==> src/rtl/ev_grant_if.sv <==
// Grant channel from USP to the EV receiver.
//   grant_valid : USP holds high while grant_msg carries an encrypted grant
//   grant_msg   : 64-bit encrypted grant
//   grant_ready : receiver is waiting for a grant; transfer when valid && ready
interface ev_grant_if;
  logic        grant_valid;
  logic [63:0] grant_msg;
  logic        grant_ready;

  modport master (
    output grant_valid,
    output grant_msg,
    input  grant_ready
  );

  modport slave (
    input  grant_valid,
    input  grant_msg,
    output grant_ready
  );
endinterface

==> src/rtl/ev_grant_receiver.sv <==
// EV-side receiver for the USP session-grant message.
// Arms on each EV request, waits for an encrypted grant, decrypts it with a fixed
// XOR key and checks tag, EV ID and nonce echo. It then either publishes a session
// key or requests a retry. After MaxRetry retries it latches a sticky auth failure.
//   clk_i         : system clock
//   rst_ni        : synchronous active-low reset
//   ev_id_i       : local EV identity, compared with the grant's ID echo
//   ev_nonce_i    : nonce of the current request, latched on req_sent_i
//   req_sent_i    : one-cycle pulse when the EV issues a request
//   grant_if      : grant channel (valid/msg in, ready out)
//   session_key_o : key field of the last accepted grant
//   session_ok_o  : a valid session is held
//   retry_req_o   : one-cycle pulse asking the EV to re-issue its request
//   auth_fail_o   : sticky authentication failure
//   fail_code_o   : 0 none, 1 timeout, 2 bad tag, 3 ID/nonce mismatch
//   busy_o        : waiting for, checking or retrying a grant
module ev_grant_receiver #(
  parameter logic [63:0] Key      = 64'hDEAD_BEEF_CAFE_BABE,
  parameter int unsigned Timeout  = 16,
  parameter int unsigned MaxRetry = 3
) (
  input  logic          clk_i,
  input  logic          rst_ni,
  input  logic [15:0]   ev_id_i,
  input  logic [15:0]   ev_nonce_i,
  input  logic          req_sent_i,
  ev_grant_if.slave     grant_if,
  output logic [23:0]   session_key_o,
  output logic          session_ok_o,
  output logic          retry_req_o,
  output logic          auth_fail_o,
  output logic [1:0]    fail_code_o,
  output logic          busy_o
);

  localparam logic [7:0] TimerLast = 8'(Timeout - 1);
  localparam logic [7:0] RetryMax  = 8'(MaxRetry);
  localparam logic [7:0] GoodTag   = 8'h5A;

  typedef enum logic [2:0] {
    StIdle,
    StWait,
    StCheck,
    StRetry,
    StSession,
    StFail
  } state_e;

  state_e      state_q, state_d;
  logic [7:0]  timer_q, timer_d;
  logic [7:0]  retry_cnt_q, retry_cnt_d;
  logic [15:0] exp_nonce_q, exp_nonce_d;
  logic [63:0] msg_q, msg_d;
  logic [23:0] session_key_q, session_key_d;
  logic        session_ok_q, session_ok_d;
  logic        retry_req_q, retry_req_d;
  logic        auth_fail_q, auth_fail_d;
  logic [1:0]  fail_code_q, fail_code_d;

  logic handshake;
  assign grant_if.grant_ready = (state_q == StWait);
  assign handshake = grant_if.grant_valid && grant_if.grant_ready;

  always_comb begin
    state_d       = state_q;
    timer_d       = timer_q;
    retry_cnt_d   = retry_cnt_q;
    exp_nonce_d   = exp_nonce_q;
    msg_d         = msg_q;
    session_key_d = session_key_q;
    session_ok_d  = session_ok_q;
    retry_req_d   = 1'b0;
    auth_fail_d   = auth_fail_q;
    fail_code_d   = fail_code_q;

    unique case (state_q)
      StIdle: begin
        if (req_sent_i) begin
          exp_nonce_d = ev_nonce_i;
          timer_d     = 8'd0;
          state_d     = StWait;
        end
      end
      StWait: begin
        // A handshake on the final timer cycle still wins over the timeout.
        if (handshake) begin
          msg_d   = grant_if.grant_msg ^ Key;
          state_d = StCheck;
        end else if (timer_q == TimerLast) begin
          fail_code_d = 2'd1;
          state_d     = StRetry;
        end else begin
          timer_d = timer_q + 8'd1;
        end
      end
      StCheck: begin
        if (msg_q[7:0] != GoodTag) begin
          fail_code_d = 2'd2;
          state_d     = StRetry;
        end else if ((msg_q[63:48] != ev_id_i) || (msg_q[47:32] != exp_nonce_q)) begin
          fail_code_d = 2'd3;
          state_d     = StRetry;
        end else begin
          session_key_d = msg_q[31:8];
          session_ok_d  = 1'b1;
          fail_code_d   = 2'd0;
          retry_cnt_d   = 8'd0;
          state_d       = StSession;
        end
      end
      StRetry: begin
        if (retry_cnt_q == RetryMax) begin
          auth_fail_d = 1'b1;
          state_d     = StFail;
        end else begin
          retry_cnt_d = retry_cnt_q + 8'd1;
          retry_req_d = 1'b1;
          state_d     = StIdle;
        end
      end
      StSession: begin
        // A new request drops the session but keeps the old key visible.
        if (req_sent_i) begin
          session_ok_d = 1'b0;
          exp_nonce_d  = ev_nonce_i;
          timer_d      = 8'd0;
          state_d      = StWait;
        end
      end
      StFail: begin
        state_d = StFail;
      end
      default: begin
        state_d = StIdle;
      end
    endcase
  end

  always_ff @(posedge clk_i) begin
    if (!rst_ni) begin
      state_q       <= StIdle;
      timer_q       <= 8'd0;
      retry_cnt_q   <= 8'd0;
      exp_nonce_q   <= 16'd0;
      msg_q         <= 64'd0;
      session_key_q <= 24'd0;
      session_ok_q  <= 1'b0;
      retry_req_q   <= 1'b0;
      auth_fail_q   <= 1'b0;
      fail_code_q   <= 2'd0;
    end else begin
      state_q       <= state_d;
      timer_q       <= timer_d;
      retry_cnt_q   <= retry_cnt_d;
      exp_nonce_q   <= exp_nonce_d;
      msg_q         <= msg_d;
      session_key_q <= session_key_d;
      session_ok_q  <= session_ok_d;
      retry_req_q   <= retry_req_d;
      auth_fail_q   <= auth_fail_d;
      fail_code_q   <= fail_code_d;
    end
  end

  assign session_key_o = session_key_q;
  assign session_ok_o  = session_ok_q;
  assign retry_req_o   = retry_req_q;
  assign auth_fail_o   = auth_fail_q;
  assign fail_code_o   = fail_code_q;
  assign busy_o        = (state_q == StWait) || (state_q == StCheck) || (state_q == StRetry);

endmodule

==> src/flat_wrapper.sv <==
// flat-port wrapper written by rule: the top's interface ports become plain ports
module ev_grant_receiver_flat 
#(
  parameter logic [63:0] Key      = 64'hDEAD_BEEF_CAFE_BABE,
  parameter int unsigned Timeout  = 16,
  parameter int unsigned MaxRetry = 3
)
  (clk_i, rst_ni, ev_id_i, ev_nonce_i, req_sent_i, session_key_o, session_ok_o, retry_req_o, auth_fail_o, fail_code_o, busy_o, grant_if_grant_valid, grant_if_grant_msg, grant_if_grant_ready);
  ev_grant_if grant_if_i ();
  input  logic clk_i;
  input  logic rst_ni;
  input  logic [15:0] ev_id_i;
  input  logic [15:0] ev_nonce_i;
  input  logic req_sent_i;
  output logic [23:0] session_key_o;
  output logic session_ok_o;
  output logic retry_req_o;
  output logic auth_fail_o;
  output logic [1:0] fail_code_o;
  output logic busy_o;
  input wire logic [$bits(grant_if_i.grant_valid)-1:0] grant_if_grant_valid;
  input wire logic [$bits(grant_if_i.grant_msg)-1:0] grant_if_grant_msg;
  output wire logic [$bits(grant_if_i.grant_ready)-1:0] grant_if_grant_ready;
  assign grant_if_i.grant_valid = grant_if_grant_valid;
  assign grant_if_i.grant_msg = grant_if_grant_msg;
  assign grant_if_grant_ready = grant_if_i.grant_ready;
  ev_grant_receiver #(.Key(Key), .Timeout(Timeout), .MaxRetry(MaxRetry)) u_core (.clk_i(clk_i), .rst_ni(rst_ni), .ev_id_i(ev_id_i), .ev_nonce_i(ev_nonce_i), .req_sent_i(req_sent_i), .grant_if(grant_if_i), .session_key_o(session_key_o), .session_ok_o(session_ok_o), .retry_req_o(retry_req_o), .auth_fail_o(auth_fail_o), .fail_code_o(fail_code_o), .busy_o(busy_o));
endmodule
==> config.mk <==
export PLATFORM = asap7
export DESIGN_NAME = ev_grant_receiver_flat
export DESIGN_NICKNAME = d
export VERILOG_FILES = /design/src/rtl/ev_grant_if.sv /design/src/rtl/ev_grant_receiver.sv /design/src/flat_wrapper.sv
export SDC_FILE = /design/constraint.sdc
export NUM_CORES = 1
export LEC_CHECK = 0
export BUFFER_PORTS_ARGS = -buffer_cell BUFx2_ASAP7_75t_R
export CORE_MARGIN = 1
export CORE_UTILIZATION = 51
export CORNER = TC
export CTS_CLUSTER_SIZE = 40
export DETAILED_ROUTE_END_ITERATION = 6
export PLACE_DENSITY_LB_ADDON = 0.05
export SETUP_SLACK_MARGIN = 5.0
export SLEW_MARGIN = 0
export SYNTH_ARGS = -nofsm -noshare
export SYNTH_HDL_FRONTEND = slang
export SYNTH_SLANG_ARGS = --single-unit
==> constraint.sdc <==
# times in ps, capacitances in fF
create_clock -name clk_i -period 262 [get_ports clk_i]
set_input_delay 13.1 -clock clk_i [delete_from_list [all_inputs] [get_ports clk_i]]
set_output_delay 13.1 -clock clk_i [all_outputs]
set_load 1 [all_outputs]
==> results.toml, run 1 <==
[critical_path]
worst-r2r-cell-count = 7
cp.required_ps = 331
reg2reg_from = "u_core.msg_q[38]"
cp_max_fo = 7
reg2reg_to = "u_core.session_key_o[23]"
critical_path_class = "reg2reg"
rrSetupSlack_ps = -43
end_kind = "register"
cp-start-kind = "register"
crit_start = "u_core.msg_q[38]"
cp.arrival_ps = 374

[worst_hold_path]
min_from = "req_sent_i"
holdPathStages = 5
hp-class = "in2reg"
hold_end = "u_core.state_q[0]"

[floorplan]
die-area_um2 = 222
die-height_um = 14.9
num_rows = 47
io_pins = 131
die_w_um = 14.9
core_um2 = 163
start_util_pct = 52.1

[route]
drtIter0Drc = 158
vias = 7903
wl_m4_um = 225
drcViolationCount = 0
wl_m2_um = 829
avgViaCountPerCell = 6.37
final_antenna_net_count = 0
wl_um = 2450
wire_per_inst_um = 1.98
m3_length_um = 1290
dr.pass1.iters = 4

[timing]
skew_ps = 5.75
worst_pin_slew_ps = 121
slew_violations = 0
period_needed_ps = 305
fin_ws_ps = -43.1
relSlewSlack_pct = 62.1
finalHoldViolations = 0
fmax_mhz = 3280
rsz0062_at_grt = "yes"
period_share_pct = 116
setup_violations = 107

[flow_run]
drv_cap = 0

[final_layout]
layout_common_cells = "BUFx2 (373), DFFHQNx1 (128), INVx1 (110)"
fin_util_pct = 83.6
finalNonFillerCells = 1241
drive_gt1_share_pct = 62.4
area_growth_pct = 60.5
diodes = 0
num-nets-final = 1234
final_common_cell = "BUFx2"
final_cell_area_um2 = 136

[place]
place_congestion = 0.573
port_buffers = 130
dp_cells = 909
place_area_um2 = 102
hpwlAfterDp_um = 1240

[power_and_ir_drop]
power_per_cell_area_nw_per_um2 = 14000
p_leak_nw = 146
ir_worst_vdd_mv = 5.50

[synth]
syn_area_um2 = 84.9
syn_avg_cell_area_um2 = 0.133
ys_seq_area_share_pct = 43.9
synthCells = 641
async_flop_share_pct = 0
yosysWarnings = 1
ys_types = 29
synth-seq-cells = 128
synthFlopType = "DFFHQNx1"
syn-num-nets = 741

[global_routing]
grt_pass1_wl_um = 3410
grt_pass1_vias = 7483
grt_max_degree = 42
grt_overflow = 0
groute.usage.overall_pct = 11.8

[status]
violations = "setup timing"
status = "finished, violations left"

[clock_network]
h-tree-depth = 4
insertion_delay_ps = 85
clkSinkCount = 128
cts_buffers = 17
clk_pin_slew_ps = 15
cts_tree = "done"
cts_buffer_depth = 2
cts_root_buf = "BUFx4"
## registers in the layout, summed over array words and instances (netlist names)
name and count:
u_core.auth_fail_o 1, u_core.exp_nonce_q 16, u_core.fail_code_o 2, u_core.msg_q 64
u_core.retry_cnt_q 8, u_core.retry_req_o 1, u_core.session_key_o 24, u_core.session_ok_o 1
u_core.state_q 3, u_core.timer_q 8
## power by group
part	internal, W	leakage (nW)	total (W)	switching [W]
combinational	0.000294	108	0.000480	0.000186
clock	0.000493	9.76	0.000749	0.000256
sequential	0.000650	28.4	0.000680	0.0000291
total	0.00144	146	0.00191	0.000471
## cell families (layout without fill, tap and decap cells)
family          count (synthesis)  after routing  share of synthesized area (%)
compound gates                186            186                           23.5
xor+xnor                       40             40                           7.95
buf+inv                       155            658                           9.89
flops                         128            128                           43.9
simple gates                  132            135                           14.7
## worst max-delay path by stage
stage	to	slack, ps	cells past startpoint
after detailed placement	u_core.session_key_o[11]	-57	7
after floorplan	u_core.session_key_o[14]	-31	8
after global routing	u_core.session_key_o[7]	-49	7
final	u_core.session_key_o[23]	-43	7
after CTS	u_core.session_key_o[7]	-36	7
after global placement	u_core.session_key_o[12]	-52	7
## repair_timing
item | in CTS | in global routing
pin swaps | 50 | 63
hold buffers | 197 | 47
endpoints found under the hold margin | 88 | 45
endpoints found under the setup margin | 68 | 126
setup buffers | 18 | 25
gates resized for setup | 53 | 44
cloned | 14 | 7
## through the flow
step / power [W] / hold WS [ps] / TNS (ps) / setup WS (ps)
floorplan: 0.000906 / 32.5 / -776 / -31.4
detailed placement: 0.00100 / 49.0 / -1732 / -56.5
finish: 0.00191 / 4.48 / -3165 / -43.1
global route: 0.00194 / 5.01 / -3832 / -48.8
global placement: 0.00100 / 48.8 / -1613 / -52.1
CTS: 0.00184 / -33.0 / -2107 / -35.7
## worst max-delay path: stages (launching register included)
cell and delay [ps]:
DFFHQNx1 64, XNOR2x1 29, AND4x1 33, AND4x2 39, AND4x2 46, BUFx3 30
AO21x1 21, OA211x2 26
## routing by layer
layer  global-route usage (%)  up-vias  share of wire (%)
M2                       24.1     4172                 34
M3                       25.0      521                 53
M5                       4.51        0                4.3
M4                       3.51      103                9.2
M1                          -     3107                  -
M7                          0        -                  0
M6                          0        0                  0
## synthesized netlist by cell type (2+ instances only)
master | number | area, um^2
AND2x2 | 4 | 0.350
AND3x1 | 11 | 0.962
AND4x1 | 13 | 1.33
AND5x1 | 3 | 0.350
AO21x1 | 57 | 4.99
AOI21x1 | 7 | 0.816
BUFx2 | 38 | 2.77
BUFx6f | 5 | 0.729
DFFHQNx1 | 128 | 37.3
INVx1 | 112 | 4.90
NAND2x1 | 69 | 6.04
NOR2x1 | 3 | 0.262
NOR3x1 | 2 | 0.321
OA211x2 | 106 | 12.4
OA21x2 | 11 | 1.12
OAI21x1 | 4 | 0.467
OR2x2 | 4 | 0.350
OR3x1 | 12 | 1.05
OR4x1 | 5 | 0.510
OR5x1 | 2 | 0.233
XNOR2x1 | 10 | 1.75
XNOR2x2 | 6 | 0.962
XOR2x1 | 13 | 2.27
XOR2x2 | 11 | 1.76
## area by class of cell
cell class,instances,area (um^2)
timing repair buffer,514,43.8
multi-input combinational,361,41.1
sequential,128,37.3
fill,641,26.7
clock buffer,25,5.93
inverter,112,4.93
tap,94,2.74
clock inverter,7,0.569
(Power assumes the default switching activity.)
==> run 2: changes to the inputs <==
Settings changed: ABC_AREA set to 1, CORE_UTILIZATION 51 to 52.
==> run 2 against run 1 <==
The flow still finishes with violations (setup timing). Flip-flop and latch count is the same. Critical endpoint is now u_core.session_key_o[1]. First-iteration DRC count shrank 27%. Die area grew 9.6%. Clock-buffer cell count shrank 1. Global-route usage shrank 0.94 points. Critical path type unchanged. Largest power group is now sequential cells. Non-clock buffer count shrank 27. Largest cell class is now multi-input combinational cells. Synthesized cell count grew 14%. Setup slack gained 13 ps. Clock skew shrank 0.46 ps. Register-to-register slack gained 13 ps. Cell count grew 5.7%. Utilization shrank 6.2 points.
==> results.toml, run 2 <==
[clock_network]
cts_root_buf = "BUFx4"
cts_buffer_depth = 2
cts_tree = "done"
clkSinkCount = 128
cts_buffers = 17
clk_pin_slew_ps = 15
h-tree-depth = 4
insertion_delay_ps = 83

[critical_path]
reg2reg_to = "u_core.session_key_o[1]"
cp_max_fo = 8
worst-r2r-cell-count = 11
cp.arrival_ps = 356
end_kind = "register"
reg2reg_from = "u_core.exp_nonce_q[4]"
cp-start-kind = "register"
endpoint = "u_core.session_key_o[1]"
critical_path_class = "reg2reg"
rrSetupSlack_ps = -30
crit_start = "u_core.exp_nonce_q[4]"
cp.required_ps = 326

[floorplan]
core_um2 = 183
die-area_um2 = 244
num_rows = 50
die_w_um = 15.6
io_pins = 131
die-height_um = 15.6
start_util_pct = 52.6

[synth]
yosysWarnings = 1
syn_area_um2 = 96.3
ys_seq_area_share_pct = 38.8
async_flop_share_pct = 0
synthCells = 733
synth-seq-cells = 128
yosysTopAreaCellShare_pct = 38.8
syn_avg_cell_area_um2 = 0.131
synth_area_leader_cell = "DFFHQNx1"
synthTopCellsByCount = "DFFHQNx1 (128), NAND2x1 (113), INVx1 (107), OA211x2 (64), AOI21x1 (53)"
yosys-top-cells-area = "DFFHQNx1 (39%), NAND2x1 (10%), OA211x2 (7.8%)"
yosysMostFrequentCell = "DFFHQNx1"
ys_types = 27
syn-num-nets = 833
synthFlopType = "DFFHQNx1"

[final_layout]
largest_reg_flops = 64
diodes = 0
num-nets-final = 1299
final_common_cell = "BUFx2"
drive_gt1_share_pct = 57.6
area_growth_pct = 47.1
top_register = "u_core.msg_q"
layout_common_cells = "BUFx2 (379), DFFHQNx1 (128), NAND2x1 (109)"

[place]
port_buffers = 130
hpwlAfterDp_um = 1390
place_congestion = 0.546

[route]
drcViolationCount = 0
vias = 8082
wl_m4_um = 196
drtIter0Drc = 115
wire_per_inst_um = 1.74
avgViaCountPerCell = 6.16
final_antenna_net_count = 0
dr.pass1.iters = 4
wl_um = 2290
m3_length_um = 1230
wl_m2_um = 784

[timing]
fin_hold_ws_ps = 3.61
slew_violations = 0
finalHoldViolations = 0
relSlewSlack_pct = 65.6
period_needed_ps = 292
worst_pin_slew_ps = 110
skew_ps = 5.28
fmax_mhz = 3420
setup_violations = 38
rsz0062_at_grt = "yes"
fin_ws_ps = -30.1
period_share_pct = 112

[status]
violations = "setup timing"
status = "finished, violations left"

[power_and_ir_drop]
ir_worst_vdd_mv = 4.79
total_power_w = 0.00185
p_leak_nw = 141
power_per_cell_area_nw_per_um2 = 13100

[global_routing]
grt_overflow = 0
grt_max_degree = 52
grt_pass1_vias = 7973
grt_pass1_wl_um = 3500
groute.usage.overall_pct = 10.8

[flow_run]
drv_cap = 0

[worst_hold_path]
hp-class = "in2reg"
min_from = "ev_nonce_i[11]"
==> run 2: cell count changes after synthesis, sizes merged, moves of 8 or more <==
cell,before,now
XNOR2,16,24
AO21,57,7
NOR2,4,39
OR4,5,24
AOI21,7,53
AND4,13,3
XOR2,24,35
OA211,106,64
AND2,4,12
NAND2,70,137
OA21,11,25
==> run 2: worst min-delay path by stage <==
stage / to / slack, ps / depth (start not counted)
floorplan: u_core.exp_nonce_q[10] / 24 / 1
global placement: u_core.exp_nonce_q[3] / 40 / 2
detailed placement: u_core.exp_nonce_q[3] / 41 / 2
CTS: u_core.msg_q[7] / -33 / 3
global route: u_core.exp_nonce_q[13] / 0.4 / 5
finish: u_core.exp_nonce_q[11] / 4 / 5
==> run 2: cells by family after synthesis <==
logic type	synth area share, %
and+or+nand+nor	23.9
AOI/OAI and AO/OA	18.9
buffers and inverters	8.39
DFF	38.8
xor gates and xnor gates	10.1
==> run 2: metal layers <==
layer | global-route usage, % | vias to the layer above | part of all wire, %
M3 | 23.5 | 426 | 54
M1 | - | 3274 | -
M6 | 0 | 0 | 0
M5 | 3.45 | 0 | 3.5
M7 | 0 | - | 0
M2 | 22.4 | 4296 | 34
M4 | 3.16 | 86 | 8.6
==> run 2: cell type report <==
cell class / instances / area [um^2]
clock buffers: 24 / 5.09
clock inverters: 8 / 0.714
fillers: 835 / 41.4
inverters: 108 / 4.78
multi-input cells: 457 / 51.3
flip-flops and latches: 128 / 37.3
well taps: 100 / 2.92
repair buffers: 487 / 39.5
==> run 2: per-stage QoR <==
| step | instance area (um^2) | util [%] | cells | worst slack (ps) | setup TNS (ps) |
|---|---|---|---|---|---|
| 6_report | 142 | 77.4 | 1312 | -30.1 | -883 |
| 4_1_cts | 136 | 74.3 | 1258 | -27.3 | -784 |
| 2_1_floorplan | 96.4 | - | 733 | -34.1 | -835 |
| 3_3_place_gp | 114 | 62.4 | 1012 | -19.9 | -546 |
| 3_5_place_dp | 114 | 62.4 | 1012 | -25.3 | -713 |
| 5_1_grt | 142 | 77.4 | 1312 | -39.0 | -1222 |
==> run 2: what timing repair did <==
| action | in CTS | in global routing |
|---|---|---|
| gates cloned | 0 | 8 |
| setup buffers | 4 | 6 |
| hold buffers | 210 | 40 |
| endpoints found under the setup margin | 51 | 92 |
| pin swaps | 16 | 9 |
| gates resized for setup | 3 | 25 |
| hold endpoints to repair | 84 | 38 |
==> run 2: power breakdown <==
part | leakage (nW) | total (W) | switching (W) | internal [W]
clock | 8.50 | 0.000679 | 0.000260 | 0.000419
combinational | 104 | 0.000492 | 0.000207 | 0.000285
sequential | 28.4 | 0.000682 | 0.0000326 | 0.000650
==> run 2: worst max-delay path, stage by stage (launching register included) <==
cell and delay (ps):
DFFHQNx1 60, XNOR2x1 29, NAND2x1 18, NOR2x1 16, NAND2x1 16, NOR2x1 17
NAND2x2 18, NOR2x2 14, NAND2x2 23, BUFx6f 31, NAND2x1 14, AOI21x1 12
==> run 3: changes to the inputs <==
Settings changed: CORE_ASPECT_RATIO set to 1.1.
==> run 3 against run 2 <==
The flow still finishes with violations (setup timing). Cell area down 1.3%. Fmax increased by 1.5%. Setup slack gained 4.4 ps. Combinational power decreased by 5.5%. Worst hold slack gained 1.6 ps. Routed wire length down 8.8%. Clock skew is 0.65 ps higher. Die area about the same. Global-route usage shrank 0.16 points.
==> results.toml, run 3 (synthesized netlist as in run 2, its figures left out) <==
[timing]
skew_ps = 5.93
setup_violations = 38
fin_hold_ws_ps = 5.17
relSlewSlack_pct = 66.9
rsz0062_at_grt = "yes"
fmax_mhz = 3480
period_share_pct = 110
fin_ws_ps = -25.8
finalHoldViolations = 0
worst_pin_slew_ps = 106
slew_violations = 0
period_needed_ps = 288

[route]
wl_um = 2090
drtIter0Drc = 166
drcViolationCount = 0
wl_m4_um = 154
wl_m2_um = 757
vias = 7747
m3_length_um = 1080
final_antenna_net_count = 0
dr.pass1.iters = 4
avgViaCountPerCell = 5.93
wire_per_inst_um = 1.60

[final_layout]
area_growth_pct = 45.1
multi_input_area_um2 = 51.3
top_register = "u_core.msg_q"
finalNonFillerCells = 1307
regArea_um2 = 37.3
nFillCells = 858
largest_reg_flops = 64
drive_gt1_share_pct = 57.3
final_common_cell = "BUFx2"
diodes = 0
layout_common_cells = "BUFx2 (381), DFFHQNx1 (128), NAND2x1 (110)"
num-nets-final = 1290

[critical_path]
max_stage_delay_ps = 56
crit_start = "u_core.msg_q[61]"
critical_path_class = "reg2reg"
crit_path_cell_trace = "XOR2x2 > NAND2x1 > NOR2x1 > NAND2x1 > NOR2x1 > NAND2x2 > BUFx3 > BUFx12f > OR4x1 > AOI21x1"
reg2reg_from = "u_core.msg_q[61]"
cp.arrival_ps = 353
cp-start-kind = "register"
cp_slowest_cell = "DFFHQNx1"
cp_max_fo = 26
end_kind = "register"
cp.required_ps = 327

[global_routing]
groute.usage.overall_pct = 10.7
grt_pass1_vias = 7857
grt_pass1_wl_um = 3430
grt_overflow = 0
grt_max_degree = 71

[floorplan]
die-area_um2 = 244
die_w_um = 15.0
die-height_um = 16.3
io_pins = 131
core_um2 = 181
start_util_pct = 53.1
num_rows = 52

[clock_network]
cts_root_buf = "BUFx4"
cts_buffer_depth = 2
insertion_delay_ps = 84
cts_buffers = 17
h-tree-depth = 4
clk_pin_slew_ps = 16
clkSinkCount = 128
cts_tree = "done"

[place]
dp_cells = 1019
place_congestion = 0.552
hpwlAfterDp_um = 1390
port_buffers = 130

[worst_hold_path]
hp-class = "in2reg"
min_from = "ev_nonce_i[1]"

[status]
status = "finished, violations left"
violations = "setup timing"

[power_and_ir_drop]
ir_worst_vdd_mv = 5.27
p_leak_nw = 137
power_per_cell_area_nw_per_um2 = 13100

[flow_run]
drv_cap = 0
==> run 3: changes by cell type in the layout (fill, tap and decap cells not counted), sizes merged <==
| cell | delta |
|---|---|
| INV | -4 |
| BUF | -5 |
==> run 3: metal layers <==
metal | global-route usage (%) | part of all wire [%] | vias up
M3 | 23.2 | 52 | 356
M2 | 21.7 | 36 | 4038
M4 | 3.19 | 7.4 | 96
M7 | 0 | 0 | -
M1 | - | - | 3257
M5 | 3.69 | 4.3 | 0
M6 | 0 | 0 | 0
==> run 3: final timing paths <==
check | slack (ps) | end | cells past startpoint
max | -26 | u_core.session_key_o[8] | 10
min | 5 | u_core.exp_nonce_q[1] | 5
max reg2reg | -26 | u_core.session_key_o[8] | 10
min reg2reg | 53 | u_core.timer_q[3] | 1
==> run 3: final cells by class <==
class	count	share of cell area, %
inverter	108	3.42
tap	104	2.17
sequential	128	26.7
multi-input combinational	457	36.7
timing repair buffer	478	26.8
clock inverter	4	0.230
clock buffer	28	3.98
==> run 3: power breakdown <==
part / total (W) / internal [W] / switching (W)
Clock: 0.000682 / 0.000440 / 0.000242
Sequential: 0.000683 / 0.000650 / 0.0000332
Combinational: 0.000465 / 0.000268 / 0.000196
==> run 3: per-stage QoR <==
stage / util, % / TNS, ps / area (um^2) / worst slack, ps / total power [W]
3_5_place_dp: 63.2 / -684 / 114 / -21.9 / 0.00109
4_1_cts: 75.4 / -782 / 137 / -24.8 / 0.00182
5_1_grt: 77.1 / -1214 / 140 / -36.9 / 0.00188
2_1_floorplan: - / -835 / 96.4 / -34.1 / 0.000980
6_report: 77.1 / -794 / 140 / -25.8 / 0.00183
3_3_place_gp: 63.2 / -581 / 114 / -18.5 / 0.00108
==> run 3: worst max-delay path, delay by kind of cell, from the launching register on <==
kind                   cells  cell delay [ps]
AND/OR/NAND/NOR            6              108
flip-flops                 1               56
buffers and inverters      2               44
XOR/XNOR                   1               41
AO/OA/AOI/OAI              1               13
==> run 3: repair_timing <==
action	in CTS	in global routing
pin swaps	14	8
resized for setup	5	9
hold buffers	214	35
endpoints found under the setup margin	40	57
setup buffers	4	4
hold endpoints to repair	84	24
